## config.mk

```make
export PLATFORM = asap7
export DESIGN_NAME = clause_rx_queue
export DESIGN_NICKNAME = d
export VERILOG_FILES = /design/src/rtl/clause_rx_queue.sv
export SDC_FILE = /design/constraint.sdc
export NUM_CORES = 1
export LEC_CHECK = 0
export ABC_AREA = 1
export BUFFER_PORTS_ARGS = -buffer_cell BUFx2_ASAP7_75t_R
export CORE_ASPECT_RATIO = 1.4
export CORE_MARGIN = 1
export CORE_UTILIZATION = 45
export CORNER = TC
export DETAILED_ROUTE_END_ITERATION = 10
export GPL_ROUTABILITY_DRIVEN = 0
export PLACE_DENSITY = 0.68
export SLEW_MARGIN = 5
export SYNTH_ARGS = -nofsm -noshare
export SYNTH_HDL_FRONTEND = slang
export SYNTH_SLANG_ARGS = --single-unit
```

## constraint.sdc

```tcl
# times in ps, capacitances in fF
create_clock -name clock -period 270 [get_ports clock]
set_clock_uncertainty 15 [all_clocks]
set_input_delay 27 -clock clock [delete_from_list [all_inputs] [get_ports clock]]
set_output_delay 27 -clock clock [all_outputs]
set_load 5 [all_outputs]
```

## src/rtl/clause_rx_queue.sv

```systemverilog
// Per-engine receive queue: show-ahead FIFO between the clause arbiter and one BCP engine.
// Every output is decoded from registered state, so the arbiter can sample full_out in its grant cycle.
module clause_rx_queue #(
  parameter int LIT_IDX_MAX = 1024,
  parameter int VAR_W       = $clog2(LIT_IDX_MAX) + 1,
  parameter int CLA_LENGTH  = 3,
  parameter int DEPTH       = 4,
  parameter int CNT_W       = $clog2(DEPTH + 1)
) (
  input  logic                        clock,
  input  logic                        reset_n,
  input  logic                        grant_in,
  input  logic [CLA_LENGTH*VAR_W-1:0] clause_in,
  output logic                        full_out,
  output logic                        clause_valid_out,
  input  logic                        clause_ready_in,
  output logic [CLA_LENGTH*VAR_W-1:0] clause_out,
  output logic [CLA_LENGTH-1:0]       lit_valid_out,
  input  logic                        flush_in,
  output logic [CNT_W-1:0]            count_out,
  output logic                        overflow_err_out
);

  localparam int CLA_W = CLA_LENGTH * VAR_W;
  localparam int PTR_W = (DEPTH > 1) ? $clog2(DEPTH) : 1;
  localparam logic [PTR_W-1:0] LAST_PTR = PTR_W'(DEPTH - 1);
  localparam logic [CNT_W-1:0] FULL_CNT = CNT_W'(DEPTH);

  logic [CLA_W-1:0] storage [DEPTH];
  logic [PTR_W-1:0] rd_ptr_reg, rd_ptr_next;
  logic [PTR_W-1:0] wr_ptr_reg, wr_ptr_next;
  logic [CNT_W-1:0] count_reg, count_next;
  logic             overflow_reg, overflow_next;
  logic             full, valid, push, pop;

  assign full  = (count_reg == FULL_CNT);
  assign valid = (count_reg != '0);
  // A pop never frees a slot for the same cycle's grant: push looks at registered full only.
  assign push  = grant_in & ~full & ~flush_in;
  assign pop   = valid & clause_ready_in & ~flush_in;

  always_comb begin
    rd_ptr_next   = rd_ptr_reg;
    wr_ptr_next   = wr_ptr_reg;
    count_next    = count_reg;
    overflow_next = overflow_reg | (grant_in & full);
    if (flush_in) begin
      rd_ptr_next = '0;
      wr_ptr_next = '0;
      count_next  = '0;
    end else begin
      if (push) begin
        wr_ptr_next = (wr_ptr_reg == LAST_PTR) ? '0 : wr_ptr_reg + 1'b1;
      end
      if (pop) begin
        rd_ptr_next = (rd_ptr_reg == LAST_PTR) ? '0 : rd_ptr_reg + 1'b1;
      end
      case ({push, pop})
        2'b10:   count_next = count_reg + 1'b1;
        2'b01:   count_next = count_reg - 1'b1;
        default: count_next = count_reg;
      endcase
    end
  end

  always_ff @(posedge clock or negedge reset_n) begin
    if (!reset_n) begin
      rd_ptr_reg   <= '0;
      wr_ptr_reg   <= '0;
      count_reg    <= '0;
      overflow_reg <= 1'b0;
    end else begin
      rd_ptr_reg   <= rd_ptr_next;
      wr_ptr_reg   <= wr_ptr_next;
      count_reg    <= count_next;
      overflow_reg <= overflow_next;
    end
  end

  // Storage needs no reset: stale entries are masked by count_reg.
  always_ff @(posedge clock) begin
    if (push) begin
      storage[wr_ptr_reg] <= clause_in;
    end
  end

  assign full_out         = full;
  assign clause_valid_out = valid;
  assign count_out        = count_reg;
  assign overflow_err_out = overflow_reg;
  assign clause_out       = valid ? storage[rd_ptr_reg] : '0;

  for (genvar gi = 0; gi < CLA_LENGTH; gi++) begin : g_lit
    assign lit_valid_out[gi] = |clause_out[gi*VAR_W +: VAR_W];
  end

endmodule

```

==> results.cfg, run 1 <==
[outcome]
outcome = complete, but fails checks
violations = setup timing

[sta]
slew_violations = 0
setup_tns_ps = -9315
whs_ps = 4.00
rsz0062_at_grt = yes
tightest_slew_ps = 76.7
slew_headroom = 0.760
finalHoldViolCount = 0
fmax_mhz = 2560
fin_crit_sh = 1.44
period_minus_slack_ps = 390
finalWorstSetupSlack_ps = -120
setup_viol = 175

[yosys]
synth_seq_cells = 140
synth_cell_types = 25
synth_cells = 888
netlist_area_um2 = 108
yosysWarningCount = 1
synth_seq_area_share = 0.386
synth_area_per_cell_um2 = 0.121

[detailed_routing]
wl_um = 2490
wl_per_cell_um = 1.83
vias_per_cell = 6.13
final_antenna_net_count = 0
dr.pass1.iters = 3
num_vias = 8360
remaining_drc_errors = 0
drt_iter0_drc = 100

[placed_design]
port_buffers = 79
dp_hpwl_um = 1450
dpl_worst_slack_ps = -40.4

[pwr]
p_total_mw = 3.03
internal_power_mw = 2.00
switching_power_mw = 1.03
power.leakage_nw = 173
combPwrFrac = 0.446
seq_power_share = 0.320
swShare = 0.339
power_density_nw_per_um2 = 19200
peakVddDrop_mv = 7.56
power_frac_clock = 0.234

[global_route]
track_usage = 0.101
grt_overflow = 0
grt_max_degree = 25
grt_pass1_vias = 8141
grt_pass1_wl_um = 3930

[finish]
mostFrequentLayoutCells = 173 x BUFx2, 132 x DFFHQNx1, 120 x INVx1, 77 x NAND2x1
layout.nets = 1254
largest-register = storage
final_layout_size_suffix_gt1_frac = 0.519
diodes = 0
filler_cell_count = 1083
largest_reg_flops = 132
final_util = 0.669
mostFrequentLayoutCell = BUFx2
areaGrowthSynthToFinish_pct = 46.5

[worst_setup_path]
worstPathRequired_ps = 228
crit_fanout = 8
crit_arrival_ps = 348
path_class = register to output port
start_kind = register
reg2reg_slack_ps = -56
end_kind = output port
reg2reg_from = count_out[1]
timing.rr.end = storage[3][27]
ff2ff_path_depth = 10

[clock_tree]
h-tree-depth = 4
cts_tree = done
clk_path_buf_depth = 2
cts_sinks = 140
root_buffer = BUFx4
clk_pin_slew_ps = 16
cts_buffers = 17
clk_latency_ps = 85

[hold_path]
hold_depth = 6
hold_path_startpoint = clause_ready_in
hp-class = primary input to register
worstHoldEndpoint = count_out[2]

[die]
die_h_um = 20.3
dieArea_um2 = 306
pin_count = 80
core-area_um2 = 235
num_rows = 67
die_width_um = 15.1
initial_core_util = 0.457

[run]
drv_cap = 0
[layout make-up]
type                    instances  area [µm²]  share of cell area
repair buffers                354        38.9               0.247
flip-flops and latches        140        41.5               0.264
well taps                     134        3.91              0.0248
clock inverters                 5       0.408             0.00259
clock buffers                  27        5.77              0.0366
multi-input cells             550        59.9               0.380
tie cells                       8       0.350             0.00222
inverters                     145        6.81              0.0432
[per-stage QoR]
step	std cells	instance area, µm²
finish	1363	158
global route	1363	158
CTS	1344	152
detailed placement	1144	123
global placement	1144	123
floorplan	895	112
[cells by family (layout without fill, tap and decap cells)]
group,Yosys count,after routing,share of synthesized area
and+or+nand+nor,296,297,0.249
DFF,140,140,0.386
buffers and inverters,198,531,0.115
AOI/OAI and AO/OA,253,253,0.249
other,1,8,0.000407
[cell usage after synthesis]
| cell | count | area share |
|---|---|---|
| NAND3x1 | 3 | 0.0045 |
| BUFx3 | 11 | 0.0089 |
| INVx2 | 1 | 0.00054 |
| NOR2x2 | 3 | 0.0041 |
| NAND2x2 | 5 | 0.0068 |
| INVx4 | 2 | 0.0016 |
| AOI21x1 | 43 | 0.047 |
| DFFHQNx1 | 132 | 0.36 |
| INVx1 | 142 | 0.058 |
| NAND2x1 | 116 | 0.094 |
| DFFASRHQNx1 | 8 | 0.028 |
| NOR3x1 | 3 | 0.0045 |
| TIEHIx1 | 1 | 0.00041 |
| BUFx6f | 12 | 0.016 |
| AND2x2 | 27 | 0.022 |
| NOR2x1 | 127 | 0.10 |
| AO21x2 | 38 | 0.036 |
| AO21x1 | 46 | 0.037 |
| BUFx2 | 23 | 0.016 |
| BUFx4f | 2 | 0.0022 |
| OA21x2 | 54 | 0.051 |
| AND3x1 | 11 | 0.0089 |
| AND4x1 | 1 | 0.00095 |
| BUFx12f | 5 | 0.012 |
| OAI21x1 | 72 | 0.078 |
[routing by layer]
layer / wire [µm] / vias to the layer above / GRT usage
M1: - / 3397 / -
M2: 906 / 4546 / 0.214
M3: 1360 / 348 / 0.224
M4: 170 / 69 / 0.0235
M5: 56 / 0 / 0.0261
M6: 0 / 0 / 0
M7: 0 / - / 0
[critical path: stages (launching register included)]
cell and delay [ps]:
DFFASRHQNx1 60, BUFx6f 27, BUFx12f 24, BUFx12f 21, AND2x2 20, NOR2x1 14, OAI21x1 16, NAND2x1 18
NOR2x1 15, NAND3x1 16, BUFx3 27
[timing repair]
item | in CTS | in global routing
setup endpoints to repair | 176 | 180
hold buffers | 117 | 7
pin swaps | 44 | 55
setup buffers | 34 | 23
cloned | 28 | 3
gates resized for setup | 237 | 87
hold endpoints to repair | 148 | 7
[power by group through the flow]
| stage | registers, mW | clock network, mW | logic, mW |
|---|---|---|---|
| after floorplan | 0.975 | 0 | 0.845 |
| after global placement | 0.982 | 0 | 1.09 |
| after detailed placement | 0.983 | 0 | 1.09 |
| after CTS | 0.967 | 0.713 | 1.29 |
| after global routing | 0.976 | 0.732 | 1.40 |
| final | 0.969 | 0.709 | 1.35 |
[how the worst max path moves through the flow]
| stage | slack (ps) | depth (start not counted) | end | start |
|---|---|---|---|---|
| 2_1_floorplan | -45 | 8 | lit_valid_out[0] | count_out[1] |
| 4_1_cts | -119 | 9 | lit_valid_out[0] | rd_ptr_reg[1] |
| 3_5_place_dp | -40 | 8 | lit_valid_out[0] | rd_ptr_reg[0] |
| 6_report | -120 | 10 | lit_valid_out[2] | rd_ptr_reg[0] |
| 3_3_place_gp | -41 | 8 | lit_valid_out[0] | rd_ptr_reg[0] |
| 5_1_grt | -132 | 10 | lit_valid_out[2] | rd_ptr_reg[0] |
Note: power is estimated with default switching activity, not from simulation.
==> inputs of run 2 (changes only) <==
PLACE_DENSITY = 0.65   (was 0.68)
SETUP_SLACK_MARGIN = 40.0   (was unset)
clock period = 360 ps   (was 270 ps; I/O delays follow)
==> run 2 against run 1 <==
  * The flow still finishes with violations (setup timing)
  * Flip-flop and latch count unchanged
  * Register-to-register slack better by 97 ps
  * Non-clock buffer count down 108
  * Sequential power down 26%
  * Critical path depth down 1
  * Hold slack better by 1.4 ps
  * Clock-buffer cell count up 1
  * Worst setup slack better by 86 ps
  * Combinational power down 35%
  * Cell area down 12%
  * Total power down 30%
==> results.cfg, run 2 (synthesized netlist as in run 1, its figures left out) <==
[clock_tree]
h-tree-depth = 4
cts_buffers = 17
cts_tree = done
clk_pin_slew_ps = 15
cts_sinks = 140
clk_latency_ps = 84
root_buffer = BUFx4
clk_path_buf_depth = 2

[die]
die_h_um = 20.3
dieArea_um2 = 306
num_rows = 67
initial_core_util = 0.457
die_width_um = 15.1
pin_count = 80
core-area_um2 = 235

[sta]
finalHoldViolCount = 0
slew_violations = 0
fmax_mhz = 2540
fin_crit_sh = 1.10
rsz0062_at_grt = yes
whs_ps = 5.39
setup_viol = 6
finalWorstSetupSlack_ps = -34.3
slew_headroom = 0.808
period_minus_slack_ps = 394
tightest_slew_ps = 61.5

[finish]
mostFrequentLayoutCell = BUFx2
final_area_um2 = 138
final_cells = 1257
filler_cell_count = 1223
diodes = 0
layout.nets = 1148
areaGrowthSynthToFinish_pct = 28.3
mostFrequentLayoutCells = 157 x BUFx2, 139 x INVx1, 132 x DFFHQNx1, 123 x NOR2x1, 106 x NAND2x1
final_layout_size_suffix_gt1_frac = 0.381
largest-register = storage
largest_reg_flops = 132

[pwr]
p_total_mw = 2.12
swShare = 0.344
internal_power_mw = 1.39
power_density_nw_per_um2 = 15400
power.leakage_nw = 135
peakVddDrop_mv = 3.91
combPwrFrac = 0.414
power_frac_clock = 0.249
switching_power_mw = 0.730
seq_power_share = 0.337

[detailed_routing]
dr.pass1.iters = 3
drt_iter0_drc = 148
vias_per_cell = 6.17
wl_per_cell_um = 1.84
wl_um = 2320
num_vias = 7753
final_antenna_net_count = 0
remaining_drc_errors = 0

[outcome]
outcome = complete, but fails checks
violations = setup timing

[worst_setup_path]
end_kind = output port
worstPathRequired_ps = 309
reg2reg_from = count_out[0]
path_class = register to output port
timing.rr.end = storage[0][23]
start_kind = register
crit_arrival_ps = 343
ff2ff_path_depth = 9
crit_fanout = 9
reg2reg_slack_ps = 41

[hold_path]
hold_depth = 5
hp-class = primary input to register
worstHoldEndpoint = rd_ptr_reg[0]
hold_path_startpoint = clause_ready_in

[placed_design]
dpl_worst_slack_ps = 10.2
postPlaceCellArea_um2 = 114
dp_hpwl_um = 1300
placedCellCount = 1074
port_buffers = 79

[global_route]
grt_pass1_wl_um = 3520
grt_pass1_vias = 7405
track_usage = 0.0905
grt_overflow = 0
grt_max_degree = 47

[run]
drv_cap = 0
==> run 2: cell count changes in the layout (fill, tap and decap cells not counted), sizes merged <==
cell / delta
INV: +2
NAND2: -1
BUF: -107
==> run 2: worst max-delay path by stage <==
stage | start | endpoint | cells past startpoint
global placement | count_out[1] | lit_valid_out[1] | 8
global route | rd_ptr_reg[0] | lit_valid_out[0] | 10
floorplan | count_out[1] | lit_valid_out[0] | 8
finish | rd_ptr_reg[1] | lit_valid_out[2] | 9
CTS | count_out[0] | lit_valid_out[1] | 9
detailed placement | count_out[0] | lit_valid_out[1] | 8
==> run 2: stage by stage <==
stage	util	setup TNS, ps
after floorplan	-	0
after global placement	0.484	0
after detailed placement	0.484	0
after CTS	0.567	-110
after global routing	0.586	-425
final	0.586	-108
==> run 2: repair_timing <==
item,CTS,global route
setup buffers,14,8
hold endpoints to repair,146,0
cloned,8,9
endpoints found under the setup margin,95,68
gates resized for setup,90,63
pin swaps,18,19
hold buffers,112,0
==> run 2: layer usage <==
layer	GRT usage	up-vias	wire length, µm
M1	-	3184	-
M2	0.189	4190	870
M3	0.199	308	1230
M4	0.0205	71	150
M5	0.0283	0	61
M6	0	0	0
M7	0	-	0
==> run 2: power by group through the flow <==
stage	Combinational (mW)	Sequential (mW)	Clock, mW
after floorplan	0.620	0.723	0
after global placement	0.713	0.729	0
after detailed placement	0.715	0.730	0
after CTS	0.840	0.714	0.533
after global routing	0.918	0.720	0.547
final	0.878	0.715	0.529
==> run 2: layout make-up <==
cell class              count  area (µm²)  area share
clock buffers              28        5.83      0.0423
clock inverters             4       0.335     0.00243
well taps                 134        3.91      0.0283
inverters                 145        6.65      0.0482
flip-flops and latches    140        41.5       0.301
multi-input cells         549        54.6       0.395
repair buffers            246        24.5       0.178
tie cells                   8       0.350     0.00254
repair inverters            3       0.321     0.00232
==> run 2: worst max-delay path, cell delays in order (launching register included) <==
cell and delay (ps):
DFFASRHQNx1 72, INVx3 27, BUFx10 33, OAI21x1 14, NOR2x1 15, OAI21x1 14, NAND2x1 20, NOR2x1 15
NAND3x1 20, BUFx3 26
==> inputs of run 3 (changes only) <==
clock period = 490 ps   (was 360 ps; I/O delays follow)
==> run 3 against run 2 <==
  * The flow now finishes without violations
  * Global-route usage decreased by 0.88 points
  * Clock-buffer cell count grew 1
  * First-iteration DRC count fell by 28%
  * Cell area down 7.5%
  * Flip-flop and latch count stayed put
  * Sequential power shrank 26%
  * Combinational power shrank 36%
  * Clock power fell by 33%
  * Largest cell class unchanged
  * Highest routed layer unchanged
  * Final cell count shrank 5.5%
==> results.cfg, run 3 (synthesized netlist as in run 1, its figures left out) <==
[finish]
final_layout_size_suffix_gt1_frac = 0.327
areaGrowthSynthToFinish_pct = 18.7
register_area_um2 = 41.5
largest-register = storage
diodes = 0
layout.nets = 1080
multiInputGateArea_um2 = 54.6
largest_reg_flops = 132
mostFrequentLayoutCell = BUFx2
mostFrequentLayoutCells = 158 x BUFx2, 141 x INVx1, 132 x DFFHQNx1, 125 x NOR2x1, 116 x NAND2x1
filler_cell_count = 1357

[clock_tree]
clk_latency_ps = 84
cts_buffers = 17
root_buffer = BUFx4
cts_sinks = 140
h-tree-depth = 4
clk_pin_slew_ps = 15
clk_path_buf_depth = 2
cts_tree = done

[worst_setup_path]
cp_common_cell = OAI21x1
reg2reg_from = count_out[0]
reg2reg_slack_ps = 120
path_depth = 9
critPathTopFamily = buffers and inverters
ff2ff_path_depth = 6
critPathLaunch = rd_ptr_reg[1]
start_kind = register
cpPeakStageDelay_ps = 72
endpoint = lit_valid_out[1]
critPathSlowestCell = DFFASRHQNx1
worstPathRequired_ps = 426
crit_buf_inv = 3
path_class = register to output port
timing.rr.end = storage[2][20]
crit_fanout = 20
crit_arrival_ps = 371
end_kind = output port
cp_cell_sequence = INVx4 > BUFx6f > OAI21x1 > NOR2x2 > OAI21x1 > NAND2x1 > NOR2x1 > NAND3x1 > BUFx3

[global_route]
grt_pass1_vias = 6979
grt_max_degree = 51
grt_overflow = 0
track_usage = 0.0817
grt_pass1_wl_um = 3190

[placed_design]
dpl_worst_slack_ps = 93.5
port_buffers = 79
dp_hpwl_um = 1270

[detailed_routing]
final_antenna_net_count = 0
num_vias = 7250
drt_iter0_drc = 106
remaining_drc_errors = 0
dr.pass1.iters = 3
wl_um = 2020
vias_per_cell = 6.10
wl_per_cell_um = 1.70

[sta]
tightest_slew_ps = 113
finalHoldViolCount = 0
period_minus_slack_ps = 435
finalWorstSetupSlack_ps = 55.0
setup_viol = 0
fmax_mhz = 2300
slew_headroom = 0.648
setup_tns_ps = 0
slew_violations = 0
fin_crit_sh = 0.888
rsz0062_at_grt = no

[pwr]
power_frac_clock = 0.244
swShare = 0.348
power.leakage_nw = 115
power_density_nw_per_um2 = 11300
seq_power_share = 0.365
internal_power_mw = 0.941
peakVddDrop_mv = 3.54
combPwrFrac = 0.390
switching_power_mw = 0.501

[die]
core-area_um2 = 235
die_h_um = 20.3
pin_count = 80
num_rows = 67
dieArea_um2 = 306
initial_core_util = 0.457
die_width_um = 15.1

[outcome]
outcome = complete, no violations

[run]
drv_cap = 0

[hold_path]
hp-class = primary input to register
[run 3: cell count changes in the layout (fill, tap and decap cells not counted), sizes merged]
cell,previous run,this run
BUF,274,210
INV,152,147
[run 3: final cells by class]
cell class | instances | share of cell area
well taps | 134 | 0.0306
clock inverters | 2 | 0.00114
inverters | 145 | 0.0514
multi-input cells | 549 | 0.427
repair buffers | 181 | 0.119
clock buffers | 29 | 0.0420
flip-flops and latches | 140 | 0.325
tie cells | 8 | 0.00274
[run 3: metal layers]
layer | wire [µm] | global-route usage | up-vias
M7 | 0 | 0 | -
M6 | 0 | 0 | 0
M5 | 60 | 0.0268 | 0
M4 | 114 | 0.0219 | 61
M3 | 1050 | 0.174 | 258
M2 | 794 | 0.174 | 3884
M1 | - | - | 3047
[run 3: worst min-delay path by stage]
stage	from	to	depth (start not counted)
finish	clause_in[31]	storage[3][31]	4
global route	clause_in[1]	storage[3][1]	4
CTS	clause_in[2]	storage[3][2]	4
detailed placement	reset_n	overflow_err_out	1
global placement	reset_n	overflow_err_out	1
floorplan	reset_n	count_out[0]	0
[run 3: metrics by stage]
| step | utilization | hold slack [ps] | area (µm²) | std cells | power (mW) |
|---|---|---|---|---|---|
| floorplan | - | 12.8 | 108 | 895 | 0.987 |
| global placement | 0.482 | 35.0 | 114 | 1069 | 1.05 |
| detailed placement | 0.482 | 35.3 | 114 | 1069 | 1.06 |
| CTS | 0.532 | 0.0722 | 125 | 1177 | 1.43 |
| global route | 0.542 | -1.77 | 128 | 1188 | 1.49 |
| finish | 0.542 | 4.03 | 128 | 1188 | 1.44 |
[run 3: power by group through the flow]
stage               Combinational [mW]  Clock (mW)  Sequential, mW
CTS                              0.545       0.356           0.526
finish                           0.563       0.353           0.527
floorplan                        0.456           0           0.531
global route                     0.591       0.367           0.531
global placement                 0.519           0           0.536
detailed placement               0.521           0           0.536
[run 3: worst min-delay path: stages]
cell    delay [ps]
BUFx2           15
BUFx2           19
AND3x1          16
AO21x1          17
[run 3: repair_timing]
item,in CTS,in global routing
pin swaps,1,30
setup buffers,2,4
endpoints found under the hold margin,98,5
hold buffers,74,5
setup endpoints to repair,4,3
gates cloned,1,2
resized for setup,9,22
